`src/rtl/sram_like_req_tracker.sv`:
```
// In-order outstanding-request tracker for an SRAM-like master port.
// Define SRAM_LIKE_RDATA_HOLD_EN to hold the last delivered rdata.
module sram_like_req_tracker #(
   parameter int DATA_W          = 32,
   parameter int ADDR_W          = 32,
   parameter int MAX_OUTSTANDING = 2
) (
   input  logic              clk,
   input  logic              rst,
   input  logic              flush,
   input  logic              core_req,
   input  logic              core_wr,
   input  logic [1:0]        core_size,
   input  logic [ADDR_W-1:0] core_addr,
   input  logic [DATA_W-1:0] core_wdata,
   output logic              core_ack,
   output logic              core_rvalid,
   output logic [DATA_W-1:0] core_rdata,
   output logic              busy,
   output logic              req,
   output logic              wr,
   output logic [1:0]        size,
   output logic [ADDR_W-1:0] addr,
   output logic [DATA_W-1:0] wdata,
   input  logic              addr_ok,
   input  logic              data_ok,
   input  logic [DATA_W-1:0] rdata
);

   localparam int CNT_W = $clog2(MAX_OUTSTANDING + 1);
   localparam logic [CNT_W-1:0] MAX_CNT = CNT_W'(MAX_OUTSTANDING);
   localparam logic [CNT_W-1:0] ONE     = CNT_W'(1);

   logic [CNT_W-1:0] out_cnt;
   logic [CNT_W-1:0] drop_cnt;
   logic [CNT_W-1:0] out_cnt_nxt;
   logic [CNT_W-1:0] drop_cnt_nxt;
   logic             accept;
   logic             resp;

   // Full check uses only registered state: no addr_ok/data_ok -> req path.
   assign req   = core_req & ~flush & (out_cnt != MAX_CNT);
   assign wr    = core_wr;
   assign size  = core_size;
   assign addr  = core_addr;
   assign wdata = core_wdata;

   assign accept      = req & addr_ok;
   assign core_ack    = accept;
   assign resp        = data_ok & (out_cnt != '0);
   assign core_rvalid = resp & (drop_cnt == '0);
   assign busy        = (core_req & ~accept) | (out_cnt != drop_cnt);

   always_comb begin
      out_cnt_nxt = out_cnt;
      if (accept && !resp) begin
         out_cnt_nxt = out_cnt + ONE;
      end else if (!accept && resp) begin
         out_cnt_nxt = out_cnt - ONE;
      end
   end

   // A flush marks everything still outstanding after this cycle as stale.
   always_comb begin
      drop_cnt_nxt = drop_cnt;
      if (flush) begin
         drop_cnt_nxt = out_cnt_nxt;
      end else if (resp && (drop_cnt != '0)) begin
         drop_cnt_nxt = drop_cnt - ONE;
      end
   end

   always_ff @(posedge clk) begin
      if (rst) begin
         out_cnt  <= '0;
         drop_cnt <= '0;
      end else begin
         out_cnt  <= out_cnt_nxt;
         drop_cnt <= drop_cnt_nxt;
      end
   end

`ifdef SRAM_LIKE_RDATA_HOLD_EN
   logic [DATA_W-1:0] rdata_q;

   always_ff @(posedge clk) begin
      if (rst) begin
         rdata_q <= '0;
      end else if (core_rvalid) begin
         rdata_q <= rdata;
      end
   end

   assign core_rdata = core_rvalid ? rdata : rdata_q;
`else
   assign core_rdata = rdata;
`endif

endmodule

```
`config.mk`:
```
export PLATFORM = ihp-sg13g2
export DESIGN_NAME = sram_like_req_tracker
export DESIGN_NICKNAME = d
export VERILOG_FILES = /design/src/rtl/sram_like_req_tracker.sv
export SDC_FILE = /design/constraint.sdc
export NUM_CORES = 1
export LEC_CHECK = 0
export ABC_CLOCK_PERIOD_IN_PS = 1800
export BUFFER_PORTS_ARGS = -buffer_cell sg13g2_buf_1
export CAP_MARGIN = 20
export CORE_UTILIZATION = 26
export CTS_CLUSTER_DIAMETER = 200
export DETAILED_ROUTE_END_ITERATION = 12
export PLACE_DENSITY = 0.95
export REMOVE_ABC_BUFFERS = 1
export SLEW_MARGIN = 0
export SYNTH_ARGS = -nofsm -noshare
export SYNTH_HDL_FRONTEND = slang
export SYNTH_SLANG_ARGS = --single-unit
export TNS_END_PERCENT = 10
```
`constraint.sdc`:
```
create_clock -name clk -period 1.8 [get_ports clk]
set_clock_uncertainty 0.2 [all_clocks]
set_input_delay 0 -clock clk [delete_from_list [all_inputs] [get_ports clk]]
set_output_delay 0 -clock clk [all_outputs]
set_load 0.05 [all_outputs]
```
==> results.cfg, run 1 <==
[outcome]
status = complete, but fails checks
violations = hold timing

[min_path]
hold_path.class = input pin to flip-flop
worstHoldStart = data_ok
holdPathStages = 4
min_to = out_cnt[1]

[sta]
finalHoldViolCount = 2
finalCritPeriodShare_pct = 88.1
final_max_slew_viol_count = 0
hold_slack_ps = -42.8
setup_tns_ps = 0
fmax_mhz = 630
tightest_slew_ps = 276
drv_fanout = 0
relSlewSlack_pct = 89.0
setup_viol_count_final = 0
rsz0062_at_grt = no
fin_crit_ps = 1590

[synth]
yosys.area.top_type = buf_1
syn_area_sq_mm = 0.00128
ys_types = 21
synthXorXnorAreaFrac_pct = 1.13
synth_top_area_share_pct = 56.0
synthMuxAreaShare_pct = 1.41
synthTopCellsByArea = buf_1, dfrbpq_1, a21oi_1
postSynthCellCount = 140
seq_area_frac_synth_pct = 15.3
yosysWarnings = 1
synth_comb_area_leader = buffers and inverters
synth-simple-area-share_pct = 14.4
avgSynthCellArea_sq_um = 9.16
synth_compound_area_share_pct = 7.92
ys_ff_latch = 4

[grt]
gr-total-overflow = 0
antenna_found_initial = 0
grt_usage_pct = 13.9
grt_pass1_vias = 1010
grt_start_max_net_pins = 9
grt_pass1_wl_um = 14200

[floorplanning]
dieArea_sq_mm = 0.0111
ios = 208
n_tap_cell = 0
rows = 18
core_area_sq_mm = 0.00474
die_w_um = 105
die_h_um = 105
initial_core_util_pct = 27.1

[place]
place_hpwl_um = 6280
portBuffers = 9
gp_congestion = 0.659

[detailed_routing]
wire_per_inst_um = 73.6
via_per_inst = 7.09
finalWirelength_um = 11600
ant_nets = 0
drc = 0
drtIter0Drc = 85
dr.pass1.iters = 4
vias = 1121

[power]
power.density_mw_per_mm2 = 256
peakVddDrop_mv = 2.17
power.leakage_nw = 185

[layout]
final_common_cell = dlygate4sd3_1
antenna_cells = 0
fillers = 251
final_nets = 265
final_cell_mix = dlygate4sd3_1, buf_1, a21oi_1
area_delta_synth_final_pct = 82.7
fin_util_pct = 49.5
drive_gt1_share_pct = 3.80

[clocking]
cts.hold.buffers_added = 101
htree_levels = 1
clk_path_buf_depth = 2
cts_made_buffers = 3
cts_tree = built
cts.sinks = 4
cts-resized-gates = 0
cts.clk_slew.worst_paths_ps = 30
cts_setup_buffers = 0
clock_latency_ps = 150
cts_root_buffer = buf_4

[setup_path]
worstPathMaxFanout = 6
crit_path_end_kind = flip-flop
cpMostUsedCell = dlygate4sd3_1
critical_path_class = input pin to flip-flop
r2r-start = out_cnt[1]
worst_ep_required_time_ps = 1640
reg2regPathDepth = 5
crit_family = buffers and inverters
cp_num_buf_inv = 3
critPathMaxStageDelay_ps = 370
reg2reg_to = out_cnt[0]
startpoint_type = input pin
worst_ep_arrival_time_ps = 1420
crit_slowest_cell = dlygate4sd3_1
regToRegSetupSlack_ps = 390
crit_chain = dlygate4sd3_1, buf_1, nand3b_1, nor3_1, a21oi_1, a21oi_2, dlygate4sd3_1

[job]
max_cap_viol_count = 0
==> worst min-delay path: stages <==
cell and delay [ps]:
buf_1 140, inv_1 50, a21oi_1 50, nor4_1 40
==> cells by family (layout without fill, tap and decap cells) <==
logic type / after synthesis / in the layout
AOI/OAI and AO/OA: 10 / 10
xor gates and xnor gates: 1 / 1
other: 1 / 4
buffers and inverters: 103 / 118
and+or+nand+nor: 20 / 20
muxes: 1 / 1
DFF: 4 / 4
==> state kept, by name, summed over array words and instances (netlist names) <==
signal and flops:
drop_cnt 2, out_cnt 2
==> stage by stage <==
| stage | power, mW | instances | worst slack [ps] | area, sq um | hold slack [ps] |
|---|---|---|---|---|---|
| finish | 0.599 | 158 | 214 | 2340 | -42.8 |
| global route | 0.613 | 158 | 58.0 | 2340 | 4.39 |
| CTS | 0.594 | 157 | 404 | 2330 | -96.0 |
| detailed placement | 0.163 | 53 | 683 | 635 | -199 |
| global placement | 0.162 | 53 | 738 | 635 | -199 |
| floorplan | 0.152 | 43 | 726 | 562 | -200 |
==> power breakdown <==
| group | internal (mW) | switching (mW) |
|---|---|---|
| Sequential | 0.124 | 0.00314 |
| Clock | 0.0604 | 0.0231 |
| Combinational | 0.133 | 0.255 |
==> layer usage <==
metal	vias up	routed length, um	track usage (%)
Metal2	607	5110	32.9
Metal1	380	-	-
Metal3	122	4600	17.3
Metal4	12	1790	8.31
Metal5	-	126	0.406
==> worst max path at each step <==
stage	from	end	slack (ps)	cells past startpoint
floorplan	out_cnt[1]	core_rvalid	730	2
detailed placement	out_cnt[1]	drop_cnt[0]	680	4
global placement	out_cnt[1]	drop_cnt[0]	740	5
CTS	out_cnt[1]	out_cnt[0]	400	5
finish	flush	out_cnt[0]	210	7
global route	flush	out_cnt[0]	60	7
==> synthesized netlist by cell type <==
cell,number
nand3b_1,1
nand2_1,2
a21oi_1,5
tiehi,1
nand2b_1,2
nand3_1,3
xnor2_1,1
nor4_1,2
dfrbpq_1,4
inv_2,1
nor3_1,3
buf_8,1
mux2_1,1
a221oi_1,1
o21ai_1,3
buf_1,99
inv_1,2
nor2_1,2
a21oi_2,1
nor2b_2,1
nor2b_1,4
==> final cells by class <==
type / instances / area [sq um] / area share (%)
tie cells: 4 / 29.0 / 1.24
repair buffers: 112 / 1740 / 74.1
inverters: 3 / 18.1 / 0.774
multi-input cells: 32 / 319 / 13.6
flip-flops and latches: 4 / 196 / 8.36
clock buffers: 3 / 43.5 / 1.86
(Power assumes the default switching activity.)
==> run 2: changes to the inputs <==
--- a/config.mk
+++ b/config.mk
@@ -6,12 +6,14 @@
 export NUM_CORES = 1
 export LEC_CHECK = 0
 export ABC_CLOCK_PERIOD_IN_PS = 1800
-export BUFFER_PORTS_ARGS = -buffer_cell sg13g2_buf_1
 export CAP_MARGIN = 20
-export CORE_UTILIZATION = 26
-export CTS_CLUSTER_DIAMETER = 200
+export CORE_AREA = 18 18 81 84
+export CTS_CLUSTER_DIAMETER = 100
 export DETAILED_ROUTE_END_ITERATION = 12
-export PLACE_DENSITY = 0.95
+export DIE_AREA = 0 0 99 102
+export DONT_BUFFER_PORTS = 1
+export PLACE_DENSITY = 0.57
+export RECOVER_POWER = 50
 export REMOVE_ABC_BUFFERS = 1
 export SLEW_MARGIN = 0
 export SYNTH_ARGS = -nofsm -noshare
==> results.cfg, run 2 (synthesized netlist as in run 1, its figures left out) <==
[clocking]
cts_tree = built
clock_latency_ps = 140
htree_levels = 1
cts_made_buffers = 3
cts-resized-gates = 0
clk_path_buf_depth = 2
cts_root_buffer = buf_2
cts_setup_buffers = 0
cts.clk_slew.worst_paths_ps = 30
cts.hold.buffers_added = 101
cts.sinks = 4

[min_path]
hold_path.class = input pin to output port

[detailed_routing]
drtIter0Drc = 88
ant_nets = 0
finalWirelength_um = 11500
dr.pass1.iters = 4
wire_per_inst_um = 75.0
via_per_inst = 6.83
drc = 0
vias = 1052

[layout]
final_nets = 261
antenna_cells = 0
reg.largest.list = drop_cnt (2), out_cnt (2)
fin_cells = 154
area_delta_synth_final_pct = 81.3
drive_gt1_share_pct = 3.90
final_cell_mix = dlygate4sd3_1, a21oi_1, nor2b_1, dfrbpq_1, tiehi
fillers = 191
final_common_cell = dlygate4sd3_1

[floorplanning]
rows = 17
n_tap_cell = 0
die_h_um = 102
dieArea_sq_mm = 0.0101
initial_core_util_pct = 32.0
die_w_um = 99
core_area_sq_mm = 0.00401
ios = 208

[place]
dp_cells = 46
portBuffers = 0
gp_congestion = 0.596
place_hpwl_um = 6150

[sta]
finalCritPeriodShare_pct = 86.1
tightest_slew_ps = 483
finalHoldViolCount = 0
fmax_mhz = 645
final_max_slew_viol_count = 0
setup_tns_ps = 0
relSlewSlack_pct = 80.7
fin_crit_ps = 1550
setup_viol_count_final = 0
rsz0062_at_grt = no
hold_slack_ps = 14.4
drv_fanout = 0

[setup_path]
worst_ep_arrival_time_ps = 1370
worstPathMaxFanout = 6
crit_path_end_kind = flip-flop
critical_path_class = input pin to flip-flop
startpoint_type = input pin
worst_ep_required_time_ps = 1620

[job]
max_cap_viol_count = 0

[grt]
antenna_found_initial = 0
gr-total-overflow = 0
grt_start_max_net_pins = 9
grt_usage_pct = 14.6
grt_pass1_wl_um = 13800
grt_pass1_vias = 976

[power]
power.leakage_nw = 142
peakVddDrop_mv = 1.56
power.density_mw_per_mm2 = 245

[outcome]
status = completed
run 2: cell types whose count changed in the layout (fill, tap and decap cells not counted):
| cell | before | now |
|---|---|---|
| buf_2 | 0 | 3 |
| dlygate4sd3_1 | 102 | 105 |
| buf_4 | 3 | 0 |
| buf_1 | 10 | 3 |
run 2: layout make-up:
cell class / instances / area (sq um) / share of cell area, %
sequential: 4 / 196 / 8.42
timing repair buffer: 108 / 1740 / 74.6
inverter: 3 / 18.1 / 0.780
clock buffer: 3 / 27.2 / 1.17
tie: 4 / 29.0 / 1.25
multi-input combinational: 32 / 319 / 13.7
run 2: path summary, 6_finish.rpt:
| check | start | endpoint | slack (ps) | depth (start not counted) |
|---|---|---|---|---|
| max | flush | out_cnt[0] | 250 | 6 |
| min | flush | req | 10 | 2 |
| max reg2reg | out_cnt[1] | drop_cnt[0] | 270 | 6 |
| min reg2reg | drop_cnt[1] | drop_cnt[1] | 260 | 3 |
run 2: critical path: stages:
cell and delay [ps]:
dlygate4sd3_1 420, nand3b_1 280, nor3_1 140, a21oi_1 70
a21oi_2 70, dlygate4sd3_1 370
run 2: stage by stage:
step / worst slack, ps / util [%] / power, mW / area [sq um]
6_report: 250 / 58.0 / 0.569 / 2330
5_1_grt: 161 / 58.0 / 0.581 / 2330
3_5_place_dp: 717 / 14.6 / 0.156 / 584
2_1_floorplan: 726 / - / 0.152 / 562
3_3_place_gp: 731 / 14.6 / 0.156 / 584
4_1_cts: 278 / 56.4 / 0.551 / 2260
run 2: routing by layer:
metal	routed length [um]	up-vias	share of wire (%)	global-route usage, %
Metal5	15	-	0.13	0.946
Metal3	4890	127	42	19.1
Metal4	2020	2	17	8.93
Metal1	-	368	-	-
Metal2	4620	555	40	31.8
run 2: where the power goes:
part / switching, mW / total (mW) / internal [mW]
clock: 0.0241 / 0.0567 / 0.0325
combinational: 0.252 / 0.385 / 0.133
sequential: 0.00328 / 0.127 / 0.124
==> run 3: changes to the inputs <==
--- a/config.mk
+++ b/config.mk
@@ -12,6 +12,7 @@
 export DETAILED_ROUTE_END_ITERATION = 12
 export DIE_AREA = 0 0 99 102
 export DONT_BUFFER_PORTS = 1
+export HOLD_SLACK_MARGIN = 0.1
 export PLACE_DENSITY = 0.57
 export RECOVER_POWER = 50
 export REMOVE_ABC_BUFFERS = 1
==> results.cfg, run 3 (synthesized netlist as in run 1, its figures left out) <==
[outcome]
status = completed

[layout]
multi_input_area_sq_um = 319
drive_gt1_share_pct = 3.87
final_common_cell = dlygate4sd3_1
seqCellArea_sq_um = 196
final_nets = 262
reg.largest.list = drop_cnt (2), out_cnt (2)
fillers = 189
area_delta_synth_final_pct = 82.6
final_cell_mix = dlygate4sd3_1, a21oi_1, nor2b_1, dfrbpq_1, tiehi
antenna_cells = 0

[clocking]
clock_latency_ps = 140
cts.sinks = 4
clk_path_buf_depth = 2
htree_levels = 1
cts.clk_slew.worst_paths_ps = 30
cts_tree = built
cts_made_buffers = 3
cts_root_buffer = buf_2
cts-resized-gates = 0

[sta]
relSlewSlack_pct = 80.8
rsz0062_at_grt = no
fin_ws_ps = 245
setup_viol_count_final = 0
finalHoldViolCount = 0
fin_crit_ps = 1550
final_max_slew_viol_count = 0
tightest_slew_ps = 482
drv_fanout = 0
fmax_mhz = 643
finalCritPeriodShare_pct = 86.4
setup_tns_ps = 0

[setup_path]
critical_path_class = input pin to flip-flop
r2r-start = out_cnt[1]
worstPathMaxFanout = 6
startpoint_type = input pin
worst_ep_required_time_ps = 1620
regToRegSetupSlack_ps = 270
reg2regPathDepth = 6
worst_ep_arrival_time_ps = 1370
crit_path_end_kind = flip-flop
reg2reg_to = drop_cnt[0]

[detailed_routing]
route.metal3.wl_um = 4950
top_layer = Metal5
vias = 1054
finalWirelength_um = 11700
ant_nets = 0
wire_per_inst_um = 75.4
wl_metal4_um = 2000
dr.pass1.iters = 4
drc = 0
drt-metal2-wl_um = 4720
drtIter0Drc = 84
via_per_inst = 6.80

[power]
power.leakage_nw = 142
p_total_mw = 0.573
power.density_mw_per_mm2 = 244
peakVddDrop_mv = 1.57

[min_path]
holdPathStages = 2
worstHoldStart = addr_ok
hold_path.class = input pin to output port
min_to = core_ack

[place]
gp_congestion = 0.596
dp_slack_ps = 717
place_hpwl_um = 6150
portBuffers = 0

[grt]
grt_start_max_net_pins = 9
grt_pass1_vias = 971
antenna_found_initial = 0
grt_usage_pct = 14.6
grt_pass1_wl_um = 13800
gr-total-overflow = 0

[floorplanning]
die_h_um = 102
ios = 208
core_area_sq_mm = 0.00401
dieArea_sq_mm = 0.0101
n_tap_cell = 0
initial_core_util_pct = 32.0
die_w_um = 99
rows = 17

[job]
max_cap_viol_count = 0
==> run 3: how the worst max path moves through the flow <==
stage | start | cells after the start | endpoint
floorplan | out_cnt[1] | 2 | core_rvalid
global placement | out_cnt[1] | 5 | drop_cnt[0]
detailed placement | out_cnt[1] | 5 | drop_cnt[0]
CTS | flush | 6 | out_cnt[0]
global route | flush | 6 | out_cnt[0]
finish | flush | 6 | out_cnt[0]
==> run 3: stage by stage <==
| stage | hold slack [ps] | cell area (sq um) | instances | utilization (%) |
|---|---|---|---|---|
| 3_5_place_dp | -199 | 584 | 46 | 14.6 |
| 3_3_place_gp | -199 | 584 | 46 | 14.6 |
| 2_1_floorplan | -200 | 562 | 43 | - |
| 6_report | 115 | 2340 | 155 | 58.4 |
| 4_1_cts | -194 | 2260 | 150 | 56.4 |
| 5_1_grt | 150 | 2340 | 155 | 58.4 |
==> run 3: cell type report <==
type	count	area share [%]
Clock buffer	3	1.16
Inverter	3	0.775
Sequential cell	4	8.37
Multi-Input combinational cell	32	13.6
Timing Repair Buffer	109	74.8
Tie cell	4	1.24
==> run 3: critical path, stage by stage <==
cell,delay (ps)
dlygate4sd3_1,440
nand3b_1,280
nor3_1,140
a21oi_1,70
a21oi_2,70
dlygate4sd3_1,370
==> run 3: report_power, final <==
group,switching (mW),total (mW),internal (mW)
clock,0.0248,0.0574,0.0325
combinational,0.253,0.388,0.134
sequential,0.00332,0.127,0.124
==> run 3: timing repair <==
action / CTS / global route
endpoints found under the setup margin: 0 / 0
hold buffers: 101 / 5
setup buffers: 0 / 0
hold endpoints to repair: 105 / 6
==> run 3: layer usage <==
layer,track usage (%),vias to the layer above
Metal1,-,370
Metal4,9.03,2
Metal2,31.6,558
Metal5,0.946,-
Metal3,19.0,124
